## src/rtl/cordic_pkg.sv

```systemverilog
// Shared CORDIC constants: Q2.15 format, gain constant, FSM encoding and atan table.
package cordic_pkg;

  localparam int          Q_FRAC_BITS  = 15;
  localparam int          Q_ONE        = 32768;
  localparam int          ATAN_ENTRIES = 16;
  localparam logic [15:0] K_GAIN       = 16'd19898;

  typedef enum logic [1:0] {
    ST_IDLE = 2'd0,
    ST_ITER = 2'd1,
    ST_COMP = 2'd2,
    ST_DONE = 2'd3
  } state_e;

  // atan(2^-k) in Q2.15, rounded to nearest
  function automatic logic [15:0] atan_lut(input logic [3:0] k);
    logic [15:0] a;
    case (k)
      4'd0:    a = 16'd25736;
      4'd1:    a = 16'd15193;
      4'd2:    a = 16'd8027;
      4'd3:    a = 16'd4075;
      4'd4:    a = 16'd2045;
      4'd5:    a = 16'd1024;
      4'd6:    a = 16'd512;
      4'd7:    a = 16'd256;
      4'd8:    a = 16'd128;
      4'd9:    a = 16'd64;
      4'd10:   a = 16'd32;
      4'd11:   a = 16'd16;
      4'd12:   a = 16'd8;
      4'd13:   a = 16'd4;
      4'd14:   a = 16'd2;
      default: a = 16'd1;
    endcase
    return a;
  endfunction

endpackage

```

## src/rtl/cordic_iter_stage.sv

```systemverilog
// Combinational CORDIC micro-rotation with runtime shift amount and elementary angle.
module cordic_iter_stage #(
  parameter int DATA_OP_WIDTH = 18
) (
  input  logic signed [DATA_OP_WIDTH-1:0] x_i,
  input  logic signed [DATA_OP_WIDTH-1:0] y_i,
  input  logic signed [DATA_OP_WIDTH-1:0] z_i,
  input  logic        [3:0]               shift_i,
  input  logic signed [DATA_OP_WIDTH-1:0] angle_i,
  input  logic                            sigma_i,
  output logic signed [DATA_OP_WIDTH-1:0] x_o,
  output logic signed [DATA_OP_WIDTH-1:0] y_o,
  output logic signed [DATA_OP_WIDTH-1:0] z_o
);

  logic signed [DATA_OP_WIDTH-1:0] x_sh;
  logic signed [DATA_OP_WIDTH-1:0] y_sh;

  always_comb begin
    x_sh = x_i >>> shift_i;
    y_sh = y_i >>> shift_i;
    if (sigma_i) begin
      x_o = x_i + y_sh;
      y_o = y_i - x_sh;
      z_o = z_i + angle_i;
    end else begin
      x_o = x_i - y_sh;
      y_o = y_i + x_sh;
      z_o = z_i - angle_i;
    end
  end

endmodule

```

## src/rtl/cordic_seq_ctrl.sv

```systemverilog
// Iterative CORDIC sequencer: one shared micro-rotation stage, one rotation per cycle.
// Optional gain compensation state enabled by macro CORDIC_SEQ_GAIN_COMP_EN.
//   state | meaning
//   IDLE  | ready for a request
//   ITER  | micro-rotation k per cycle
//   COMP  | scale x/y by K (compensated build only)
//   DONE  | result held until consumer takes it
module cordic_seq_ctrl
  import cordic_pkg::*;
#(
  parameter int NUM_ITER      = 12,
  parameter int FUNC_WIDTH    = 1,
  parameter int DATA_OP_WIDTH = 18
) (
  input  logic                            i_clk,
  input  logic                            i_rst,
  input  logic                            i_valid,
  output logic                            o_ready,
  input  logic        [FUNC_WIDTH-1:0]    i_func,
  input  logic signed [DATA_OP_WIDTH-1:0] i_x,
  input  logic signed [DATA_OP_WIDTH-1:0] i_y,
  input  logic signed [DATA_OP_WIDTH-1:0] i_z,
  output logic                            o_valid,
  input  logic                            i_ready,
  output logic signed [DATA_OP_WIDTH-1:0] o_x,
  output logic signed [DATA_OP_WIDTH-1:0] o_y,
  output logic signed [DATA_OP_WIDTH-1:0] o_z,
  output logic                            o_busy
);

  localparam int         W      = DATA_OP_WIDTH;
  localparam logic [3:0] K_LAST = 4'(NUM_ITER - 1);

  state_e                 state_q;
  logic [3:0]             k_q;
  logic [FUNC_WIDTH-1:0]  func_q;
  logic signed [W-1:0]    x_q, y_q, z_q;
  logic signed [W-1:0]    ox_q, oy_q, oz_q;
  logic                   valid_q, ready_q, busy_q;

  logic signed [W-1:0]    angle;
  logic                   sigma;
  logic signed [W-1:0]    x_d, y_d, z_d;

  assign angle = {{(W-16){1'b0}}, atan_lut(k_q)};
  assign sigma = (func_q == FUNC_WIDTH'(1)) ? ~y_q[W-1] : z_q[W-1];

  cordic_iter_stage #(.DATA_OP_WIDTH(W)) u_stage (
    .x_i     (x_q),
    .y_i     (y_q),
    .z_i     (z_q),
    .shift_i (k_q),
    .angle_i (angle),
    .sigma_i (sigma),
    .x_o     (x_d),
    .y_o     (y_d),
    .z_o     (z_d)
  );

`ifdef CORDIC_SEQ_GAIN_COMP_EN
  logic signed [W+16:0] x_prod, y_prod;
  logic signed [W-1:0]  x_comp, y_comp;
  assign x_prod = x_q * $signed({1'b0, K_GAIN});
  assign y_prod = y_q * $signed({1'b0, K_GAIN});
  assign x_comp = W'(x_prod >>> Q_FRAC_BITS);
  assign y_comp = W'(y_prod >>> Q_FRAC_BITS);
`endif

  always_ff @(posedge i_clk) begin
    if (i_rst) begin
      state_q <= ST_IDLE;
      k_q     <= '0;
      func_q  <= '0;
      x_q     <= '0;
      y_q     <= '0;
      z_q     <= '0;
      ox_q    <= '0;
      oy_q    <= '0;
      oz_q    <= '0;
      valid_q <= 1'b0;
      ready_q <= 1'b1;
      busy_q  <= 1'b0;
    end else begin
      case (state_q)
        ST_IDLE: begin
          if (i_valid && ready_q) begin
            func_q  <= i_func;
            x_q     <= i_x;
            y_q     <= i_y;
            z_q     <= i_z;
            k_q     <= '0;
            state_q <= ST_ITER;
            ready_q <= 1'b0;
            busy_q  <= 1'b1;
          end
        end
        ST_ITER: begin
          x_q <= x_d;
          y_q <= y_d;
          z_q <= z_d;
          k_q <= k_q + 4'd1;
          if (k_q == K_LAST) begin
            k_q <= '0;
`ifdef CORDIC_SEQ_GAIN_COMP_EN
            state_q <= ST_COMP;
`else
            state_q <= ST_DONE;
            ox_q    <= x_d;
            oy_q    <= y_d;
            oz_q    <= z_d;
            valid_q <= 1'b1;
`endif
          end
        end
`ifdef CORDIC_SEQ_GAIN_COMP_EN
        ST_COMP: begin
          x_q     <= x_comp;
          y_q     <= y_comp;
          ox_q    <= x_comp;
          oy_q    <= y_comp;
          oz_q    <= z_q;
          valid_q <= 1'b1;
          state_q <= ST_DONE;
        end
`endif
        ST_DONE: begin
          if (i_ready) begin
            state_q <= ST_IDLE;
            valid_q <= 1'b0;
            ready_q <= 1'b1;
            busy_q  <= 1'b0;
          end
        end
        default: begin
          state_q <= ST_IDLE;
          valid_q <= 1'b0;
          ready_q <= 1'b1;
          busy_q  <= 1'b0;
        end
      endcase
    end
  end

  assign o_ready = ready_q;
  assign o_valid = valid_q;
  assign o_busy  = busy_q;
  assign o_x     = ox_q;
  assign o_y     = oy_q;
  assign o_z     = oz_q;

endmodule
```

## config.mk

```make
export PLATFORM = ihp-sg13g2
export DESIGN_NAME = cordic_seq_ctrl
export DESIGN_NICKNAME = d
export VERILOG_FILES = /design/src/rtl/cordic_pkg.sv /design/src/rtl/cordic_iter_stage.sv /design/src/rtl/cordic_seq_ctrl.sv
export SDC_FILE = /design/constraint.sdc
export NUM_CORES = 1
export LEC_CHECK = 0
export ABC_CLOCK_PERIOD_IN_PS = 3200
export BUFFER_PORTS_ARGS = -buffer_cell sg13g2_buf_2
export CAP_MARGIN = 5
export CORE_MARGIN = 20
export CORE_UTILIZATION = 35
export CTS_CLUSTER_SIZE = 7
export DETAILED_ROUTE_END_ITERATION = 7
export SLEW_MARGIN = 5
export SYNTH_ARGS = -nofsm -noshare
export SYNTH_HDL_FRONTEND = slang
export SYNTH_HIERARCHICAL = 1
export SYNTH_SLANG_ARGS = --single-unit
```

## constraint.sdc

```tcl
create_clock -name i_clk -period 3.2 [get_ports i_clk]
set_clock_uncertainty 0.1 [all_clocks]
set_input_delay 0 -clock i_clk [delete_from_list [all_inputs] [get_ports i_clk]]
set_output_delay 0 -clock i_clk [all_outputs]
set_load 0.02 [all_outputs]
```

* Word level (Yosys, flattened, before mapping) *
Memory sizes are Yosys's and may differ from the RTL's. A register that Yosys moved wholly into a read port is not among the register bits.
Index checks and enable logic that the tools add are counted.

cells by class
  $add $sub $neg = 7
  eq/ne operators = 6
  shifts and indexed selects = 2
  multiplexer cells = 27
  bitwise logic cells = 3
  reductions and logical operators = 9

operators by type and width
  kind                                                             count
  18-bit 2-to-1 mux                                                6
  18-bit case mux with 2 select lines                              3
  18-bit adder                                                     2
  18-bit by 4-bit >>> shifter with 18-bit output                   2
  18-bit subtractor                                                2
  18-bit by 17-bit adder with 18-bit output                        1
  18-bit by 17-bit subtractor with 18-bit output                   1
  4-bit 2-to-1 mux                                                 4
  1-bit case mux with 3 select lines                               3
  3-bit AND reduction                                              3
  4-bit case mux with 2 select lines                               1
  1-bit 2-to-1 mux                                                 6
  2-bit 2-to-1 mux                                                 3
  2-bit inequality test, second input constant                     3
  2-bit case mux with 3 select lines                               1
  2-bit AND reduction                                              3
  4-bit by 1-bit adder with 4-bit output, second input constant    1
  4-bit == test, second input constant                             1
  1-bit inverter                                                   3
  2-bit by 1-bit == test with 1-bit output, second input constant  1
  2-bit == test, second input constant                             1
  2-bit logical NOT                                                1
  2-bit nonzero test                                               1
  1-bit logical AND                                                1

storage, ports and cells
  bits in registers = 118
  bits in read-only memories = 240
  output and inout bits = 57
  memories kept = 1

memory list
  memory           words  bits a word  rd ports  clocked after Yosys merged registers in  write ports  RTL line          RTL
  (no name shown)  16     15           1         1                                        0            cordic_pkg.sv:19  case (k)

* Longest topological paths before layout *
Gate-level depths: netlist (run 1).

  depth in word-level cells = 5
  gate-level depth with buffers = 27
  gate-level depth less buffers = 24

* Hierarchy *
The synthesis (run 1) kept the hierarchy.

modules (own cells, without submodules)
  module             times used  cells an instance  area an instance (sq um)  seq. area each (sq um)
  cordic_seq_ctrl    1           741                11760.7                   6515.5
  cordic_iter_stage  1           868                9975.2                    0.0

* Least setup slack after synthesis (run 1) *
No wires, ideal clock.

  path kind = register to register
  start point = register k_q[1]
  end point = register y_q[17]
  data arrival time = 3.135 ns
  data required time = 2.978 ns
  path slack = -0.157 ns
  cell stages (with the launch flop) = 25
  path through = dfrbpq_1 buf_16 mux4_1 mux2_2 or3_1 a221oi_1 buf_2 nand4_1 o21ai_1 nand4_1 nand2_1 xor2_1 a221oi_1 a21oi_2 inv_1 or4_1 nand4_1 nor2b_1 a21oi_2 a21oi_2 xnor2_1 nand2_1 a21oi_1 a21oi_1 nor2_1

on the way
  longest elaborated chain between the ends = 4
  elaborated cells on any way between the ends = 5

ends and longest elaborated chain
  element                                                   RTL line                                          RTL
  start, declared                                           cordic_seq_ctrl.sv:35                             logic [3:0] k_q;
  start signal, assigned                                    cordic_seq_ctrl.sv:101                            k_q <= k_q + 4'd1;
  18-bit by 4-bit >>> shifter with 18-bit output *          cordic_iter_stage.sv:20                           x_sh = x_i >>> shift_i;
  18-bit adder / 18-bit subtractor (equally long branches)  cordic_iter_stage.sv:28, cordic_iter_stage.sv:24
  18-bit 2-to-1 mux *                                       cordic_iter_stage.sv:22                           if (sigma_i) begin
  via y_d[17]                                               cordic_seq_ctrl.sv:43                             logic signed [W-1:0] x_d, y_d, z_d;
  18-bit case mux with 2 select lines *                     cordic_seq_ctrl.sv:84                             case (state_q)
  end signal, assigned                                      cordic_seq_ctrl.sv:89                             y_q <= i_y;
  end signal, assigned                                      cordic_seq_ctrl.sv:99                             y_q <= y_d;
  end, declared                                             cordic_seq_ctrl.sv:37                             logic signed [W-1:0] x_q, y_q, z_q;

Mark *: on every way through the listed nets, which the timed path passes. The rest lies on a longest branch.
A chain may end at the register's enable or synchronous reset.

* Worst setup path after layout (run 1) *
  start point = register k_q[1]
  end point = register x_q[16]

on the way
  longest elaborated chain between the ends = 4
  elaborated cells on any way between the ends = 5

ends and longest elaborated chain
  element                                                   RTL line                                          RTL
  18-bit by 4-bit >>> shifter with 18-bit output *          cordic_iter_stage.sv:21                           y_sh = y_i >>> shift_i;
  18-bit subtractor / 18-bit adder (equally long branches)  cordic_iter_stage.sv:27, cordic_iter_stage.sv:23
  18-bit 2-to-1 mux *                                       cordic_iter_stage.sv:22
  via x_d[16]                                               cordic_seq_ctrl.sv:43
  18-bit case mux with 2 select lines *                     cordic_seq_ctrl.sv:84
  end signal, assigned                                      cordic_seq_ctrl.sv:88                             x_q <= i_x;
  end, declared                                             cordic_seq_ctrl.sv:37

Marks and branches as above.

==> results of run 1 <==
## synthesized netlist by cell type (2+ instances only)
cell,n
nand2_2,3
nand2b_1,35
nor4_2,2
and3_1,3
and4_1,6
buf_1,77
buf_8,11
inv_1,44
or4_1,8
nand4_1,11
mux2_1,59
buf_2,34
a221oi_1,15
nand3_1,32
nor3_1,24
mux4_1,30
nand2_1,309
or2_1,21
dfrbpq_1,133
a21oi_2,4
nor2_2,2
a21o_1,26
buf_4,15
or3_1,12
a22oi_1,18
nor2_1,152
and2_1,27
mux2_2,2
xor2_1,39
nand3b_1,8
buf_16,3
xnor2_1,92
o21ai_1,67
nor4_1,7
nor2b_1,19
a21oi_1,252
## cell type report
cell class	instances	share of cell area
clock buffer	50	0.0517
clock inverter	5	0.000931
inverter	45	0.00863
multi-input combinational	1289	0.476
sequential	133	0.223
tie	139	0.0345
timing repair buffer	654	0.205
## where the power goes
group | switching (W) | internal (W) | total, W
Combinational | 0.00189 | 0.00170 | 0.00359
Sequential | 0.000103 | 0.00240 | 0.00250
Clock | 0.000665 | 0.00149 | 0.00216
Total | 0.00266 | 0.00559 | 0.00825
## per-stage QoR
step           cell area [µm²]  instances  total power (W)  hold slack (ps)
2_1_floorplan            22700       1746          0.00463             5.76
3_3_place_gp             25600       2131          0.00548             72.1
3_5_place_dp             25600       2131          0.00557             80.8
4_1_cts                  28800       2310          0.00805              118
5_1_grt                  29200       2315          0.00872              105
6_report                 29200       2315          0.00825              149
## what timing repair did
item	CTS	global route
hold buffers	61	0
setup endpoints to repair	21	48
pin swaps	45	85
resized for setup	38	95
setup buffers	65	40
endpoints found under the hold margin	72	0
## path summary, 6_finish.rpt
kind            from    endpoint  slack, ps  depth (start not counted)
min reg2reg   o_y[7]      o_y[7]        190                          2
max reg2reg   k_q[1]     x_q[16]       -340                         30
min          i_ready  state_q[1]        150                          5
max           k_q[1]     x_q[16]       -340                         30
## cell families (layout without fill, tap and decap cells)
kind of cell | count (synthesis) | in the layout | synth area share
other | 2 | 139 | 0.000668
buffers and inverters | 185 | 754 | 0.0795
xor gates and xnor gates | 131 | 131 | 0.0875
AOI/OAI and AO/OA | 382 | 382 | 0.170
and+or+nand+nor | 685 | 685 | 0.259
muxes | 91 | 91 | 0.104
DFF | 133 | 133 | 0.300
## layer usage
metal | part of all wire | global-route usage
Metal2 | 0.52 | 0.209
Metal3 | 0.43 | 0.133
Metal4 | 0.052 | 0.00486
Metal5 | 0 | 0
## critical path, delay by kind of cell (launching register included)
family | cells | cell delay, ps
buf+inv | 8 | 760
simple gates | 10 | 980
xor+xnor | 1 | 130
compound gates | 11 | 1220
flops | 1 | 210
## flip-flops by register name (all words and copies together) (netlist names)
name and count:
angle 15, func_q 1, k_q 4, o_busy 1, o_ready 1, o_valid 1
o_x 18, o_y 18, o_z 18, state_q 2, x_q 18, y_q 18
z_q 18
==> flow_metrics.py, run 1 <==
metrics = {
    "outcome": {
        "outcome": "finished with violations",
        "violations": "fanout limit, setup timing",
    },
    "finish": {
        "final_util": 0.478,
        "final_cell_mix": "buf_1 (401), nand2_1 (293), a21oi_1 (206)",
        "final_common_cell": "buf_1",
        "multi_input_area_um2": 13900,
        "finalNetCount": 2370,
        "drive_above_1_share": 0.154,
        "insertedDiodeCount": 0,
        "seqCellArea_um2": 6520,
        "area.growth.synth_to_final_pct": 34.4,
        "fill_cells": 3767,
    },
    "route": {
        "route.metal3.wl_mm": 23.7,
        "vias": 13200,
        "wl_mm": 54.9,
        "antenna_left": 0,
        "avgRoutedWirePerCell_um": 23.7,
        "avgViaCountPerCell": 5.68,
        "routed-wl-metal4_mm": 2.83,
        "dr.pass1.iters": 4,
        "drc_errors": 0,
        "metal2_length_mm": 28.4,
        "dr.first_iter.drc_count": 820,
    },
    "grt": {
        "grt-ovfl-total": 0,
        "antenna_found_initial": 0,
        "track_usage": 0.0847,
        "grt_pass1_wl_mm": 85.9,
        "grt_pass1_vias": 13400,
        "grt_max_degree": 17,
    },
    "floorplan": {
        "core_area_um2": 61100,
        "die_y_um": 289,
        "dieWidth_um": 289,
        "die-area_um2": 83600,
        "io_pins": 116,
        "rows": 65,
        "nWellTaps": 0,
        "start_util": 0.356,
    },
    "timing": {
        "period_minus_slack_ps": 3540,
        "finalSetupTns_ps": -3730,
        "drv_fanout": 1,
        "worstMarginPinSlew_ps": 324,
        "slew_violations": 0,
        "fmax_ghz": 0.283,
        "hold_viol_final": 0,
        "worst_slack_ps": -339,
        "setup_viol": 23,
        "post-route-period-util": 1.11,
        "relSlewSlack": 0.871,
        "rsz0062_at_grt": "true",
    },
    "synthesis": {
        "synth-seq-area-share": 0.300,
        "syn_inst": 1609,
        "ys.flop_type": "dfrbpq_1",
        "syn-cell-area_um2": 21700,
        "synth_seq_cells": 133,
        "yosys.area.top_type_share": 0.300,
        "synth.distinct_cells": 43,
        "synth.largest_area_cell": "dfrbpq_1",
        "synth_area_per_cell_um2": 13.5,
        "netlist_top_cells_area": "dfrbpq_1 (30%), a21oi_1 (11%), nand2_1 (10%)",
        "ys_warn_count": 4,
    },
    "hold_path": {
        "worst_hold_path_type": "primary input to flip-flop",
    },
    "placed_design": {
        "io_buffers": 115,
        "place_congestion": 0.515,
        "hpwl_mm": 42.9,
        "place_ws_ps": -400,
    },
    "setup_path": {
        "crit_type": "flip-flop to flip-flop",
        "worstPathRequired_ps": 3350,
        "end_kind": "flip-flop",
        "critPathSlowestCell": "dfrbpq_2",
        "startpoint_type": "flip-flop",
        "critPathArrivalTime_ps": 3690,
        "max_stage_delay_ps": 210,
        "worst-path-max-fanout": 8,
    },
    "clocking": {
        "htree_levels": 5,
        "root_buffer": "buf_8",
        "cts_tree": "built",
        "clk_pin_slew_ps": 30,
        "insertion_delay_ps": 380,
        "cts_sinks": 133,
        "cts_buffer_depth": 3,
        "cts_inserted_buffers": 49,
    },
    "pwr": {
        "p_leak_nw": 2150,
        "ir_worst_vdd_v": 0.0114,
        "power_density_nw_per_um2": 282,
    },
    "flow_run": {
        "drv_cap": 0,
    },
}
No activity file was read; power rests on OpenSTA's default activity.
==> run 2, diff against run 1 <==
ABC_AREA = 1   (was default)
ABC_CLOCK_PERIOD_IN_PS = 4560   (was 3200)
CAP_MARGIN = default   (was 5)
clock period = 4.56 ns   (was 3.2 ns; I/O delays follow)
==> flow_metrics.py, run 2 <==
metrics = {
    "outcome": {
        "outcome": "finished with violations",
        "violations": "fanout limit",
    },
    "floorplan": {
        "die_y_um": 273,
        "dieWidth_um": 273,
        "start_util": 0.355,
        "nWellTaps": 0,
        "rows": 61,
        "io_pins": 116,
        "core_area_um2": 53700,
        "die-area_um2": 74700,
    },
    "hold_path": {
        "min_path_cells": 3,
        "hp-start": "i_rst",
        "worst_hold_path_type": "primary input to flip-flop",
        "min_to": "o_valid",
    },
    "clocking": {
        "cts_tree": "built",
        "clk_pin_slew_ps": 30,
        "ctsResizeCount": 0,
        "cts_inserted_buffers": 49,
        "post-cts-setup-buffers": 0,
        "postCtsHoldBufs": 60,
        "cts_buffer_depth": 3,
        "cts_sinks": 133,
        "htree_levels": 5,
        "root_buffer": "buf_8",
        "insertion_delay_ps": 380,
    },
    "route": {
        "avgViaCountPerCell": 5.46,
        "dr.first_iter.drc_count": 438,
        "dr.pass1.iters": 5,
        "wl_mm": 41.4,
        "vias": 10600,
        "drc_errors": 0,
        "antenna_left": 0,
        "avgRoutedWirePerCell_um": 21.3,
    },
    "finish": {
        "drive_above_1_share": 0.117,
        "final_util": 0.437,
        "final_common_cell": "a21oi_1",
        "finalNetCount": 2001,
        "area.growth.synth_to_final_pct": 23.0,
        "final_cell_mix": "a21oi_1 (231), nand2_1 (229), inv_1 (169)",
        "multi_input_area_um2": 10600,
        "seqCellArea_um2": 6520,
        "fill_cells": 3475,
        "insertedDiodeCount": 0,
    },
    "pwr": {
        "switching_share": 0.298,
        "ir_worst_vdd_v": 0.00900,
        "clkPwrFrac": 0.319,
        "p_int_w": 0.00331,
        "sequentialPowerShare": 0.371,
        "switchingPower_w": 0.00140,
        "power_density_nw_per_um2": 201,
        "total_power_w": 0.00471,
        "pwr-share-comb": 0.310,
        "p_leak_nw": 1990,
    },
    "setup_path": {
        "rrSetupSlack_ps": 770,
        "r2r-start": "k_q[0]",
        "rr_endpoint": "x_q[17]",
        "crit_type": "flip-flop to flip-flop",
        "worstPathRequired_ps": 4700,
        "cpMostUsedCell": "nand3_1",
        "critPathSlowestCell": "dfrbpq_1",
        "startpoint_type": "flip-flop",
        "max_stage_delay_ps": 350,
        "end_kind": "flip-flop",
        "worst-path-max-fanout": 8,
        "critPathArrivalTime_ps": 3920,
        "ff2ff_path_depth": 34,
    },
    "timing": {
        "finalSetupTns_ps": 0,
        "slew_violations": 0,
        "relSlewSlack": 0.783,
        "rsz0062_at_grt": "false",
        "hold_viol_final": 0,
        "fmax_ghz": 0.264,
        "post-route-period-util": 0.830,
        "drv_fanout": 1,
        "setup_viol": 0,
        "period_minus_slack_ps": 3790,
        "whs_ps": 85.8,
        "worstMarginPinSlew_ps": 543,
    },
    "synthesis": {
        "netlist_top_cells_area": "dfrbpq_1 (34%), a21oi_1 (11%), nand2_1 (8.7%)",
        "syn-cell-area_um2": 19100,
        "yosys.area.top_type_share": 0.342,
        "synth_xor_area_frac": 0.0754,
        "synthMuxAreaShare": 0,
        "syn_inst": 1547,
        "ys_warn_count": 4,
        "yosysMostFrequentCell": "a21oi_1",
        "synth.distinct_cells": 35,
        "synth.largest_area_cell": "dfrbpq_1",
        "synth_seq_cells": 133,
        "yosys.area_share.simple": 0.292,
        "synth_compound_area_frac": 0.188,
        "synth-seq-area-share": 0.342,
        "synth_area_per_cell_um2": 12.3,
        "ys.flop_type": "dfrbpq_1",
        "synth_common_cells": "a21oi_1 (231), nand2_1 (229), inv_1 (164)",
        "synth_comb_area_leader": "simple AND/OR/NAND/NOR gates",
    },
    "grt": {
        "grt_max_degree": 17,
        "track_usage": 0.0740,
        "grt-ovfl-total": 0,
        "antenna_found_initial": 0,
        "grt_pass1_vias": 10800,
        "grt_pass1_wl_mm": 66.4,
    },
    "placed_design": {
        "place_congestion": 0.544,
        "io_buffers": 115,
        "hpwl_mm": 33.6,
    },
    "flow_run": {
        "drv_cap": 0,
    },
}
[run 2: layout make-up]
class                           count  share of cell area
Tie cell                          138              0.0427
Inverter                          172              0.0420
Timing Repair Buffer              288               0.121
Clock buffer                       49              0.0641
Multi-Input combinational cell   1160               0.451
Clock inverter                      5             0.00116
Sequential cell                   133               0.278
[run 2: power by group through the flow]
| stage | Sequential [W] | Combinational, W | Clock, W |
|---|---|---|---|
| after floorplan | 0.00173 | 0.00117 | 0 |
| after global placement | 0.00176 | 0.00140 | 0 |
| after detailed placement | 0.00176 | 0.00142 | 0 |
| after CTS | 0.00175 | 0.00146 | 0.00152 |
| after global routing | 0.00176 | 0.00166 | 0.00159 |
| final | 0.00175 | 0.00146 | 0.00150 |
[run 2: worst max-delay path: cells and delay by family (launching register included)]
kind / cells / cell delay, ps
AOI/OAI and AO/OA: 4 / 360
and+or+nand+nor: 24 / 1920
buffers and inverters: 5 / 780
DFF: 1 / 350
xor gates and xnor gates: 1 / 120
[run 2: stage by stage]
stage               instance area [µm²]  setup WS [ps]  instances
floorplan                         20100           1710       1683
global placement                  20900            915       1831
detailed placement                20900            840       1831
CTS                               23500            814       1945
global route                      23500            298       1945
finish                            23500            775       1945
[run 2: cells by family (layout without fill, tap and decap cells)]
logic type                count (synthesis)  after routing
buffers and inverters                   252            514
xor gates and xnor gates                 99             99
other                                     2            138
DFF                                     133            133
AOI/OAI and AO/OA                       389            389
and+or+nand+nor                         672            672
[run 2: worst max path at each step]
| stage | endpoint | startpoint |
|---|---|---|
| finish | x_q[17] | k_q[0] |
| global route | x_q[17] | k_q[0] |
| CTS | x_q[17] | k_q[0] |
| detailed placement | x_q[17] | k_q[0] |
| global placement | y_q[17] | k_q[0] |
| floorplan | x_q[17] | k_q[0] |
[run 2: per-layer routing]
metal | GRT usage | vias to the layer above | wire length (µm)
Metal1 | - | 5779 | -
Metal4 | 0.00197 | 0 | 1460
Metal5 | 0 | - | 0
Metal2 | 0.185 | 4630 | 22400
Metal3 | 0.116 | 217 | 17500
==> run 3, diff against run 2 <==
ABC_AREA = 0   (was 1)
ABC_CLOCK_PERIOD_IN_PS = 3300   (was 4560)
clock period = 3.3 ns   (was 4.56 ns; I/O delays follow)
==> flow_metrics.py, run 3 (synthesis results as in run 1) <==
metrics = {
    "outcome": {
        "outcome": "finished with violations",
        "violations": "fanout limit, setup timing",
    },
    "finish": {
        "area.growth.synth_to_final_pct": 32.3,
        "finalNetCount": 2338,
        "insertedDiodeCount": 0,
        "final_common_cell": "buf_1",
        "drive_above_1_share": 0.131,
        "final_cell_area_um2": 28800,
        "final_cell_mix": "buf_1 (381), nand2_1 (298), a21oi_1 (229)",
    },
    "placed_design": {
        "io_buffers": 115,
        "hpwl_mm": 41.6,
        "place_area_um2": 25300,
        "place_congestion": 0.514,
    },
    "floorplan": {
        "start_util": 0.356,
        "io_pins": 116,
        "die_y_um": 289,
        "dieWidth_um": 289,
        "die-area_um2": 83600,
        "rows": 65,
        "nWellTaps": 0,
        "core_area_um2": 61100,
    },
    "clocking": {
        "root_buffer": "buf_8",
        "cts_inserted_buffers": 49,
        "cts_tree": "built",
        "insertion_delay_ps": 380,
        "htree_levels": 5,
        "cts_sinks": 133,
        "clk_pin_slew_ps": 30,
        "cts_buffer_depth": 3,
    },
    "route": {
        "vias": 12900,
        "drc_errors": 0,
        "antenna_left": 0,
        "metal2_length_mm": 27.5,
        "routed-wl-metal4_mm": 2.17,
        "wl_mm": 53.0,
        "dr.first_iter.drc_count": 712,
        "avgRoutedWirePerCell_um": 23.2,
        "avgViaCountPerCell": 5.67,
        "route.metal3.wl_mm": 23.3,
        "dr.pass1.iters": 5,
    },
    "hold_path": {
        "worst_hold_path_type": "primary input to flip-flop",
    },
    "pwr": {
        "power_density_nw_per_um2": 270,
        "p_leak_nw": 2180,
        "clkPwrFrac": 0.270,
        "sequentialPowerShare": 0.314,
        "ir_worst_vdd_v": 0.00526,
        "total_power_w": 0.00776,
        "switchingPower_w": 0.00249,
        "pwr-share-comb": 0.416,
        "p_int_w": 0.00527,
        "switching_share": 0.320,
    },
    "grt": {
        "grt-ovfl-total": 0,
        "track_usage": 0.0810,
        "grt_pass1_vias": 13000,
        "antenna_found_initial": 0,
        "grt_max_degree": 17,
        "grt_pass1_wl_mm": 81.9,
    },
    "setup_path": {
        "startpoint_type": "flip-flop",
        "max_stage_delay_ps": 240,
        "worstPathRequired_ps": 3450,
        "worst-path-max-fanout": 5,
        "critPathArrivalTime_ps": 3540,
        "end_kind": "flip-flop",
        "critPathSlowestCell": "or4_1",
        "crit_type": "flip-flop to flip-flop",
        "crit_buf_inv": 4,
        "cp_top_family": "simple AND/OR/NAND/NOR gates",
    },
    "timing": {
        "setup_viol": 10,
        "drv_fanout": 1,
        "hold_viol_final": 0,
        "worst_slack_ps": -89.9,
        "rsz0062_at_grt": "true",
        "slew_violations": 0,
        "relSlewSlack": 0.830,
        "fmax_ghz": 0.295,
        "post-route-period-util": 1.03,
        "period_minus_slack_ps": 3390,
        "worstMarginPinSlew_ps": 427,
    },
    "flow_run": {
        "drv_cap": 0,
    },
}
## run 3: cell count changes in the layout (fill, tap and decap cells not counted), sizes merged, moves of 20 or more
cell,before,now
buf,277,605
inv,177,50
nand3,147,32
o21ai,145,67
mux2,0,61
nand2,264,312
mux4,0,30
xnor2,65,92
nor3,4,25
a21o,6,26
a21oi,236,256
## run 3: layer usage
layer	part of all wire	GRT usage
Metal4	0.041	0.00343
Metal3	0.44	0.130
Metal5	0.0010	0
Metal2	0.52	0.197
## run 3: power groups by stage
stage | registers (W) | clock network (W) | logic [W]
2_1_floorplan | 0.00239 | 0 | 0.00210
3_3_place_gp | 0.00245 | 0 | 0.00283
3_5_place_dp | 0.00245 | 0 | 0.00290
4_1_cts | 0.00243 | 0.00213 | 0.00306
5_1_grt | 0.00245 | 0.00221 | 0.00353
6_report | 0.00243 | 0.00210 | 0.00323
## run 3: layout make-up
cell class | count | area, µm²
multi-input combinational | 1289 | 13700
clock buffer | 50 | 1510
tie | 139 | 1010
fill | 3740 | 32300
clock inverter | 5 | 27.2
timing repair buffer | 622 | 5720
sequential | 133 | 6520
inverter | 45 | 250
## run 3: worst paths after layout
path | depth (start not counted) | endpoint | slack (ps) | start
worst min register to register | 2 | o_y[13] | 190 | o_y[13]
worst min-delay path | 5 | state_q[1] | 140 | i_ready
worst max register to register | 25 | y_q[17] | -90 | k_q[1]
worst max-delay path | 25 | y_q[17] | -90 | k_q[1]
## run 3: worst register-to-register path: stages (launching register included)
cell,delay (ps)
dfrbpq_2,220
buf_1,110
buf_8,80
mux4_1,210
mux2_1,130
nand2b_1,100
a221oi_1,140
buf_2,130
a21o_1,110
nand4_1,120
buf_2,130
nand2_1,70
o21ai_1,110
or4_1,240
a21o_1,120
a22oi_1,110
or4_1,130
nand4_1,170
nand2b_1,140
a21oi_2,100
a21oi_2,80
xnor2_1,150
nand2_1,80
a21oi_1,70
a21oi_1,40
nor2_1,50
## run 3: per-stage QoR
| step | utilization | hold slack [ps] | TNS [ps] | worst slack (ps) | instances |
|---|---|---|---|---|---|
| after floorplan | - | 5.76 | 0 | 31.1 | 1746 |
| after global placement | 0.414 | 70.4 | -918 | -137 | 2107 |
| after detailed placement | 0.414 | 90.7 | -2510 | -306 | 2107 |
| after CTS | 0.464 | 94.7 | -63.0 | -35.6 | 2265 |
| after global routing | 0.471 | 122 | -3590 | -318 | 2283 |
| final | 0.471 | 139 | -455 | -89.9 | 2283 |
## run 3: repair_timing
item	in CTS	in global routing
pin swaps	37	63
setup buffers	36	18
hold buffers	67	0
endpoints found under the setup margin	14	27
endpoints found under the hold margin	72	0
resized for setup	21	59
